--- src/rtl/systolic_spi_host.sv ---
// SPI mode-0 master: turns one register request into a {cmd, addr, data} frame
// and returns the trailing DATA_W bits sampled from miso; also syncs the accelerator irq.
module systolic_spi_host #(
  parameter int DATA_W  = 16,
  parameter int CLK_DIV = 2
) (
  input  logic              clk,
  input  logic              rst_n,
  input  logic              req_valid,
  output logic              req_ready,
  input  logic [7:0]        req_cmd,
  input  logic [7:0]        req_addr,
  input  logic [DATA_W-1:0] req_wdata,
  output logic              rsp_valid,
  output logic [DATA_W-1:0] rsp_rdata,
  output logic              busy,
  output logic              sclk,
  output logic              mosi,
  input  logic              miso,
  output logic              cs_n,
  input  logic              irq_in,
  output logic              irq_sync,
  output logic              irq_rise
);

  localparam int N  = 16 + DATA_W;
  localparam int NW = $clog2(N);
  localparam int CW = (CLK_DIV > 1) ? $clog2(CLK_DIV) : 1;

  typedef enum logic [2:0] {IDLE, SETUP, SHIFT, HOLD, GAP} state_t;

  state_t            state;
  logic [CW-1:0]     cnt;
  logic [NW-1:0]     bit_idx;
  logic [N-1:0]      shreg;
  logic [DATA_W-1:0] rx;
  logic              irq_meta;
  logic              last_half;

  assign last_half = (cnt == CW'(CLK_DIV - 1));

  always_ff @(posedge clk or negedge rst_n) begin
    if (!rst_n) begin
      state     <= IDLE;
      cnt       <= '0;
      bit_idx   <= '0;
      shreg     <= '0;
      rx        <= '0;
      req_ready <= 1'b1;
      busy      <= 1'b0;
      rsp_valid <= 1'b0;
      rsp_rdata <= '0;
      sclk      <= 1'b0;
      mosi      <= 1'b0;
      cs_n      <= 1'b1;
    end else begin
      rsp_valid <= 1'b0;
      case (state)
        IDLE: begin
          if (req_valid && req_ready) begin
            shreg     <= {req_cmd, req_addr, req_wdata};
            mosi      <= req_cmd[7];
            cs_n      <= 1'b0;
            busy      <= 1'b1;
            req_ready <= 1'b0;
            cnt       <= '0;
            bit_idx   <= '0;
            state     <= SETUP;
          end
        end
        SETUP: begin
          if (last_half) begin
            cnt   <= '0;
            sclk  <= 1'b1;
            rx    <= {rx[DATA_W-2:0], miso};
            state <= SHIFT;
          end else begin
            cnt <= cnt + 1'b1;
          end
        end
        // sclk itself tells which half-period just ended: falling edges shift mosi,
        // rising edges capture miso into a window that keeps only the newest DATA_W bits.
        SHIFT: begin
          if (last_half) begin
            cnt <= '0;
            if (sclk) begin
              sclk <= 1'b0;
              if (bit_idx == NW'(N - 1)) begin
                mosi  <= 1'b0;
                state <= HOLD;
              end else begin
                mosi    <= shreg[N-2];
                shreg   <= shreg << 1;
                bit_idx <= bit_idx + 1'b1;
              end
            end else begin
              sclk <= 1'b1;
              rx   <= {rx[DATA_W-2:0], miso};
            end
          end else begin
            cnt <= cnt + 1'b1;
          end
        end
        HOLD: begin
          if (last_half) begin
            cnt       <= '0;
            cs_n      <= 1'b1;
            rsp_valid <= 1'b1;
            rsp_rdata <= rx;
            state     <= GAP;
          end else begin
            cnt <= cnt + 1'b1;
          end
        end
        GAP: begin
          if (last_half) begin
            cnt       <= '0;
            req_ready <= 1'b1;
            busy      <= 1'b0;
            state     <= IDLE;
          end else begin
            cnt <= cnt + 1'b1;
          end
        end
        default: state <= IDLE;
      endcase
    end
  end

  // irq_rise is registered alongside irq_sync so it lines up with irq_sync's first high cycle.
  always_ff @(posedge clk or negedge rst_n) begin
    if (!rst_n) begin
      irq_meta <= 1'b0;
      irq_sync <= 1'b0;
      irq_rise <= 1'b0;
    end else begin
      irq_meta <= irq_in;
      irq_sync <= irq_meta;
      irq_rise <= irq_meta & ~irq_sync;
    end
  end

endmodule

--- config.mk ---
export PLATFORM = ihp-sg13g2
export DESIGN_NAME = systolic_spi_host
export DESIGN_NICKNAME = d
export VERILOG_FILES = /design/src/rtl/systolic_spi_host.sv
export SDC_FILE = /design/constraint.sdc
export NUM_CORES = 1
export LEC_CHECK = 0
export BUFFER_PORTS_ARGS = -buffer_cell sg13g2_buf_2
export CAP_MARGIN = 5
export CORE_MARGIN = 17
export CORE_UTILIZATION = 60
export DETAILED_ROUTE_END_ITERATION = 10
export GPL_ROUTABILITY_DRIVEN = 1
export PLACE_DENSITY = 0.82
export SYNTH_ARGS = -nofsm -noshare
export SYNTH_HDL_FRONTEND = slang
export SYNTH_SLANG_ARGS = --single-unit
export TNS_END_PERCENT = 5
--- constraint.sdc ---
create_clock -name clk -period 2.26 [get_ports clk]
set_clock_uncertainty 0.1 [all_clocks]
set_input_delay 0.452 -clock clk [delete_from_list [all_inputs] [get_ports clk]]
set_output_delay 0.452 -clock clk [all_outputs]
set_load 0.01 [all_outputs]
==> reports/qor.csv, run 1 <==
stage;metric;value;unit
run_status;status;finished, violations left;
run_status;failed_checks;fanout limit;
flow_run;cap_viol_max_count;0;
worst_setup_path;r2r_cells;6;
worst_hold_path;whs_endpoint;irq_sync;
final_layout;area_growth;14.5;%
worst_hold_path;worstHoldStart;irq_meta;
power_and_ir_drop;combPwrFrac;1.9;%
clocking;cts.htree.levels;4;
worst_setup_path;reg2reg_setup_slack;580;ps
routing;routedWlPerCell;26.6;um
power_and_ir_drop;peakVddDrop;2230;uV
power_and_ir_drop;p_switching;405;uW
power_and_ir_drop;swShare;13.9;%
worst_setup_path;reg2reg_to;shreg[16];
routing;post-route-drc-count;0;
routing;vias;2190;
logic_synthesis;yosysUniqueCellTypes;28;
logic_synthesis;largest_family_of_logic_cells_by_synthesized_area;multiplexers;
logic_synthesis;synthFlopType;sg13g2_dfrbpq_1;
global_routing;grt_antenna_before_repair;0;
placed_design;port_buffers;60;
logic_synthesis;synth.ff_latch_count;81;
timing;layout_min_cycle_time;1680;ps
final_layout;n_antenna_cell;0;
clocking;cts_resized;0;
floorplan;die_w;139;um
logic_synthesis;ys_seq_area_share;59.8;%
clocking;post_cts_hold_buffer_count;0;
timing;max_slew_margin;83.9;%
worst_setup_path;critPathBufInv;2;
global_routing;grt_max_degree;17;
worst_setup_path;start_kind;flip-flop;
power_and_ir_drop;cell_internal_pwr;2.50;mW
final_layout;layout.cells.most_common;sg13g2_mux2_1;
power_and_ir_drop;seqPwrFrac;66.3;%
timing;setup-tns-final;0;ps
logic_synthesis;syn-cell-area;6640;sq um
timing;finalHoldViolations;0;
final_layout;post-route-util;71.2;%
global_routing;grt_pass1_vias;2437;
clocking;tritoncts_num_sinks;81;
worst_setup_path;slowest_stage;sg13g2_dfrbpq_1;
worst_setup_path;critical_path.top_delay_family;buffers and inverters;
logic_synthesis;yosys.area_share.simple;5.90;%
timing;setup_violations;0;
worst_setup_path;slowest_delay;270;ps
worst_setup_path;critPathMostFrequentCell;sg13g2_buf_1;
power_and_ir_drop;power_density;382;nW/um^2
logic_synthesis;share_of_the_synthesized_area_in_compound_gates_ao_oa_aoi_oai;3.39;%
worst_setup_path;capturing_element_type_of_the_critical_path;flip-flop;
logic_synthesis;post_synth_main_area_contributors;sg13g2_dfrbpq_1 (60%), sg13g2_mux2_1 (26%), sg13g2_buf_16 (2.0%);
logic_synthesis;instance_count_of_the_mapped_netlist;264;
routing;drt_pre_antenna_iters;4;
logic_synthesis;postSynthNetCount;301;
power_and_ir_drop;total_leakage_power;241;nW
global_routing;total_global_routing_overflow;0;
floorplan;io-pin-count;61;
logic_synthesis;yosys.area.top_type;sg13g2_dfrbpq_1;
logic_synthesis;synthesized_area_fraction_occupied_by_xor_and_xnor_cells;0.219;%
floorplan;num_rows;27;
clocking;clk_latency;330;ps
timing;period_utilization;74.1;%
worst_setup_path;r2r-start;state[1];
clocking;root_buffer;sg13g2_buf_4;
final_layout;post-route-cell-area;7600;sq um
global_routing;grt_pass1_wl;16000;um
floorplan;initial_utilization;62.2;%
routing;route.final.wire_length;9890;um
worst_hold_path;min_path_cells;0;
logic_synthesis;synth.area.mux_share;25.7;%
routing;detail-route-antenna-nets;0;
timing;timing_worst_slew_pin_value;403;ps
timing;rsz0062_at_grt;false;
placed_design;gpl.final_weighted_congestion;0.497;
routing;via_per_inst;5.89;
final_layout;drive_above_1_share;21.8;%
logic_synthesis;synth_area_per_cell;25.2;sq um
final_layout;mostFrequentLayoutCells;sg13g2_mux2_1 (94), sg13g2_dfrbpq_1 (81), sg13g2_buf_2 (61);
worst_setup_path;worstSetupPathType;reg -> reg;
floorplan;die_height;139;um
final_layout;nNetsFinal;396;
placed_design;dp_wirelength;7620;um
floorplan;taps;0;
clocking;number_of_buffers_created_by_cts;17;
worst_setup_path;worst-endpoint-required;2370;ps
worst_setup_path;timing.critical_path.arrival;1790;ps
power_and_ir_drop;clock_power_share;31.7;%
routing;drt-initial-drc-count;165;
clocking;cts.path.max_buffers;2;
clocking;setup_bufs_post_cts;0;
timing;max_clock_freq;597;MHz
clocking;tritoncts;done;
floorplan;floorplan.die_area;19400;sq um
clocking;worst_setup_hold_path_clk_slew;30;ps
worst_setup_path;worstPathMaxFanout;8;
logic_synthesis;netlist.area_leader.share;59.8;%
worst_hold_path;worstHoldPathType;reg -> reg;
placed_design;detailed_place.area;7130;sq um
logic_synthesis;synth_warnings;1;
timing;max_fanout_violation_count;1;
worst_setup_path;crit_path_cell_trace;buf_1 -> nor3_2 -> a221oi_1 -> and2_1 -> buf_1 -> mux2_1;
global_routing;track_usage;7.40;%
timing;final_max_slew_viol_count;0;
floorplan;core-area;10700;sq um
-- worst register-to-register path: cells and delay by family, from the launching register on --
kind | cells | stage delay (ps)
buffers and inverters | 2 | 440
multiplexers | 1 | 220
flip-flops | 1 | 270
AND/OR/NAND/NOR | 2 | 340
AO/OA/AOI/OAI | 1 | 200
-- worst max path at each step --
stage,startpoint,endpoint,slack [ps],cells past startpoint
6_report,state[1],shreg[16],580,6
5_1_grt,state[1],shreg[16],470,6
4_1_cts,state[1],shreg[16],590,6
3_5_place_dp,req_valid,shreg[16],500,6
3_3_place_gp,req_valid,shreg[9],530,6
2_1_floorplan,req_valid,shreg[10],810,7
-- kinds of logic (layout without fill, tap and decap cells) --
family | Yosys count | in the layout
xor+xnor | 1 | 1
compound gates | 21 | 21
buf+inv | 25 | 133
simple gates | 42 | 42
flops | 81 | 81
mux | 94 | 94
-- routing by layer --
layer / GRT usage [%] / wire [um] / vias up / share of wire (%)
Metal1: - / - / 1200 / -
Metal2: 20.1 / 5800 / 967 / 59
Metal3: 10.7 / 3960 / 23 / 40
Metal4: 0 / 128 / 0 / 1.3
Metal5: 0 / 0 / - / 0
-- cell usage after synthesis (3+ instances only) --
| master | n |
|---|---|
| sg13g2_mux2_1 | 94 |
| sg13g2_dfrbpq_1 | 81 |
| sg13g2_inv_1 | 10 |
| sg13g2_nand2_1 | 7 |
| sg13g2_o21ai_1 | 7 |
| sg13g2_a21o_1 | 6 |
| sg13g2_buf_2 | 6 |
| sg13g2_a21oi_1 | 5 |
| sg13g2_nand3_1 | 5 |
| sg13g2_nor2b_1 | 5 |
| sg13g2_nor2_1 | 4 |
| sg13g2_nor3_1 | 4 |
| sg13g2_and2_1 | 3 |
| sg13g2_buf_16 | 3 |
| sg13g2_nor4_1 | 3 |
-- per-stage QoR --
step,std cells,power (mW),hold WS (ps),setup slack (ps)
2_1_floorplan,264,1.96,91.1,815
3_3_place_gp,340,2.00,92.8,526
3_5_place_dp,340,2.01,100,497
4_1_cts,372,2.93,101,585
5_1_grt,372,2.99,76.3,471
6_report,372,2.91,103,584
-- registers in the layout, summed over array words and instances, names as in the netlist --
register	cells
bit_idx	5
busy	1
cnt	1
cs_n	1
irq_meta	1
irq_rise	1
irq_sync	1
mosi	1
req_ready	1
rsp_rdata	16
rsp_valid	1
rx	16
sclk	1
shreg	31
state	3
-- power groups by stage --
stage | Sequential, mW | Combinational [mW] | Clock (mW)
6_report | 1.93 | 0.0560 | 0.923
5_1_grt | 1.93 | 0.0626 | 0.999
4_1_cts | 1.93 | 0.0572 | 0.941
3_5_place_dp | 1.95 | 0.0568 | 0
3_3_place_gp | 1.95 | 0.0549 | 0
2_1_floorplan | 1.95 | 0.00799 | 0
-- layout make-up --
type	count	area (sq um)
Clock buffer	17	392
Clock inverter	15	81.6
Fill cell	462	3080
Inverter	10	54.4
Multi-Input combinational cell	158	2340
Sequential cell	81	3970
Timing Repair Buffer	91	771
No activity file was read; power rests on OpenSTA's default activity.
==> run 2, diff against run 1 <==
- CORE_UTILIZATION: 60 -> 56
- PLACE_DENSITY: 0.82 -> 0.77
- clock period: 2.26 -> 1.6 ns (I/O delays scaled with it)
==> run 2 against run 1 <==
- the run still ends with fanout limit unresolved
- sequential power grew 41%
- critical endpoint unchanged
- die area up 5.4%
- first-iteration DRC count shrank 32%
- combinational power grew 49%
- global-route usage is 0.63 points lower
==> reports/qor.csv, run 2 (synthesis results as in run 1) <==
stage;metric;value;unit
worst_setup_path;worstSetupPathType;reg -> reg;
final_layout;n_antenna_cell;0;
floorplan;core-area;11500;sq um
worst_setup_path;worstPathMaxFanout;8;
worst_setup_path;capturing_element_type_of_the_critical_path;flip-flop;
timing;period_utilization;86.7;%
worst_setup_path;critical_path.top_delay_family;simple AND/OR/NAND/NOR gates;
worst_hold_path;worstHoldPathType;in -> reg;
floorplan;taps;0;
global_routing;track_usage;6.77;%
placed_design;dp_wirelength;7370;um
floorplan;floorplan.die_area;20400;sq um
final_layout;largest_registers;shreg: 31 flops, rsp_rdata: 16 flops, rx: 16 flops;
timing;final_max_slew_viol_count;0;
timing;max_clock_freq;721;MHz
worst_setup_path;worst-endpoint-required;1720;ps
timing;finalHoldViolations;0;
timing;timing_worst_slew_pin_value;377;ps
final_layout;drive_above_1_share;23.9;%
clocking;number_of_buffers_created_by_cts;17;
power_and_ir_drop;post-layout-total-power;4.13;mW
routing;vias;2230;
global_routing;grt_pass1_wl;15300;um
global_routing;global_route.usage.metal4;0;%
clocking;clk_latency;330;ps
timing;setup_violations;0;
timing;setup-tns-final;0;ps
final_layout;largest_reg_flops;31;
worst_hold_path;min_path_cells;3;
worst_setup_path;slowest_delay;250;ps
worst_setup_path;reg2reg_setup_slack;210;ps
clocking;setup_bufs_post_cts;0;
clocking;tritoncts_num_sinks;81;
worst_hold_path;whs_endpoint;shreg[0];
placed_design;port_buffers;60;
flow_run;cap_viol_max_count;0;
timing;layout_min_cycle_time;1390;ps
clocking;cts.htree.levels;4;
global_routing;grt_max_degree;17;
global_routing;use_metal2;18.2;%
timing;max_slew_margin;84.9;%
clocking;cts.path.max_buffers;2;
global_routing;grt_busiest_layer;Metal2;
global_routing;grt_pass1_vias;2380;
clocking;worst_setup_hold_path_clk_slew;30;ps
worst_setup_path;r2r-start;bit_idx[0];
power_and_ir_drop;peakVddDrop;7340;uV
worst_setup_path;timing.critical_path.arrival;1500;ps
global_routing;grt.metal3_usage;9.88;%
floorplan;die_w;143;um
worst_setup_path;start_kind;flip-flop;
routing;detail-route-antenna-nets;0;
global_routing;grt_antenna_before_repair;0;
floorplan;initial_utilization;57.8;%
global_routing;total_global_routing_overflow;0;
clocking;tritoncts;done;
floorplan;num_rows;28;
worst_setup_path;r2r_cells;6;
timing;max_fanout_violation_count;1;
worst_setup_path;crit_path_cell_trace;and4_1 -> nand3_1 -> and2_1 -> buf_2 -> buf_4 -> mux2_1;
clocking;root_buffer;sg13g2_buf_4;
routing;routedWlPerCell;25.2;um
run_status;failed_checks;fanout limit;
clocking;cts_resized;0;
final_layout;mostFrequentLayoutCells;sg13g2_mux2_1 (94), sg13g2_dfrbpq_1 (81), sg13g2_buf_2 (65);
routing;drt-initial-drc-count;113;
worst_hold_path;worstHoldStart;req_wdata[0];
power_and_ir_drop;power_density;532;nW/um^2
routing;drt_pre_antenna_iters;4;
worst_setup_path;reg2reg_to;shreg[16];
routing;route.final.wire_length;9590;um
final_layout;nNetsFinal;405;
routing;route.metal3.wl;3930;um
run_status;status;finished, violations left;
final_layout;layout.cells.most_common;sg13g2_mux2_1;
worst_setup_path;critPathBufInv;2;
floorplan;io-pin-count;61;
power_and_ir_drop;total_leakage_power;286;nW
placed_design;gpl.final_weighted_congestion;0.494;
floorplan;die_height;143;um
routing;via_per_inst;5.85;
timing;rsz0062_at_grt;false;
final_layout;area_growth;16.9;%
routing;drt-metal2-wl;5530;um
routing;metal4RoutedLength;128;um
routing;post-route-drc-count;0;
worst_setup_path;slowest_stage;sg13g2_dfrbpq_1;
final_layout;register_containing_the_most_flip_flops_in_the_final_layout;shreg;
==> run 2: cell types whose count changed in the layout (fill, tap and decap cells not counted), sizes merged <==
cell         before  now
buf             108  116
dlygate4sd3       0    1
==> run 2: how the worst max path moves through the flow <==
stage               startpoint   endpoint  slack, ps  depth (start not counted)
floorplan            req_valid  shreg[10]        290                          7
global placement     req_valid  shreg[16]        140                          7
detailed placement   req_valid  shreg[16]        110                          7
CTS                 bit_idx[0]  shreg[16]        230                          6
global route          state[1]  shreg[17]        110                          6
finish              bit_idx[0]  shreg[16]        210                          6
==> run 2: tightest hold or removal path, cell delays in order <==
cell and delay (ps):
sg13g2_buf_2 60, sg13g2_nand2_1 30, sg13g2_o21ai_1 40
==> run 2: per-layer routing <==
| layer | up-vias | part of all wire (%) |
|---|---|---|
| Metal5 | - | 0 |
| Metal2 | 971 | 58 |
| Metal1 | 1227 | - |
| Metal4 | 0 | 1.3 |
| Metal3 | 32 | 41 |
==> run 2: area by class of cell <==
| class | instances | area [sq um] |
|---|---|---|
| Fill cell | 530 | 3720 |
| Clock buffer | 17 | 392 |
| Multi-Input combinational cell | 158 | 2340 |
| Clock inverter | 15 | 81.6 |
| Inverter | 10 | 54.4 |
| Sequential cell | 81 | 3970 |
| Timing Repair Buffer | 100 | 933 |
==> run 2: report_power, final <==
part	internal (mW)	switching, mW	total [mW]
logic	0.0436	0.0398	0.0834
clock network	0.782	0.540	1.32
registers	2.72	0.00912	2.72
==> run 2: repair_timing <==
action                                 in CTS  in global routing
endpoints found under the hold margin       1                  0
setup endpoints to repair                   0                  0
hold buffers                                1                  0
==> run 2: per-stage QoR <==
stage | area (sq um) | hold slack (ps) | utilization [%] | std cells | worst slack [ps]
5_1_grt | 7770 | 46.0 | 67.6 | 381 | 109
3_5_place_dp | 7280 | 102 | 63.4 | 348 | 108
4_1_cts | 7770 | 47.9 | 67.6 | 381 | 229
3_3_place_gp | 7280 | 93.0 | 63.4 | 348 | 141
6_report | 7770 | 58.8 | 67.6 | 381 | 213
2_1_floorplan | 6640 | 91.1 | - | 264 | 287
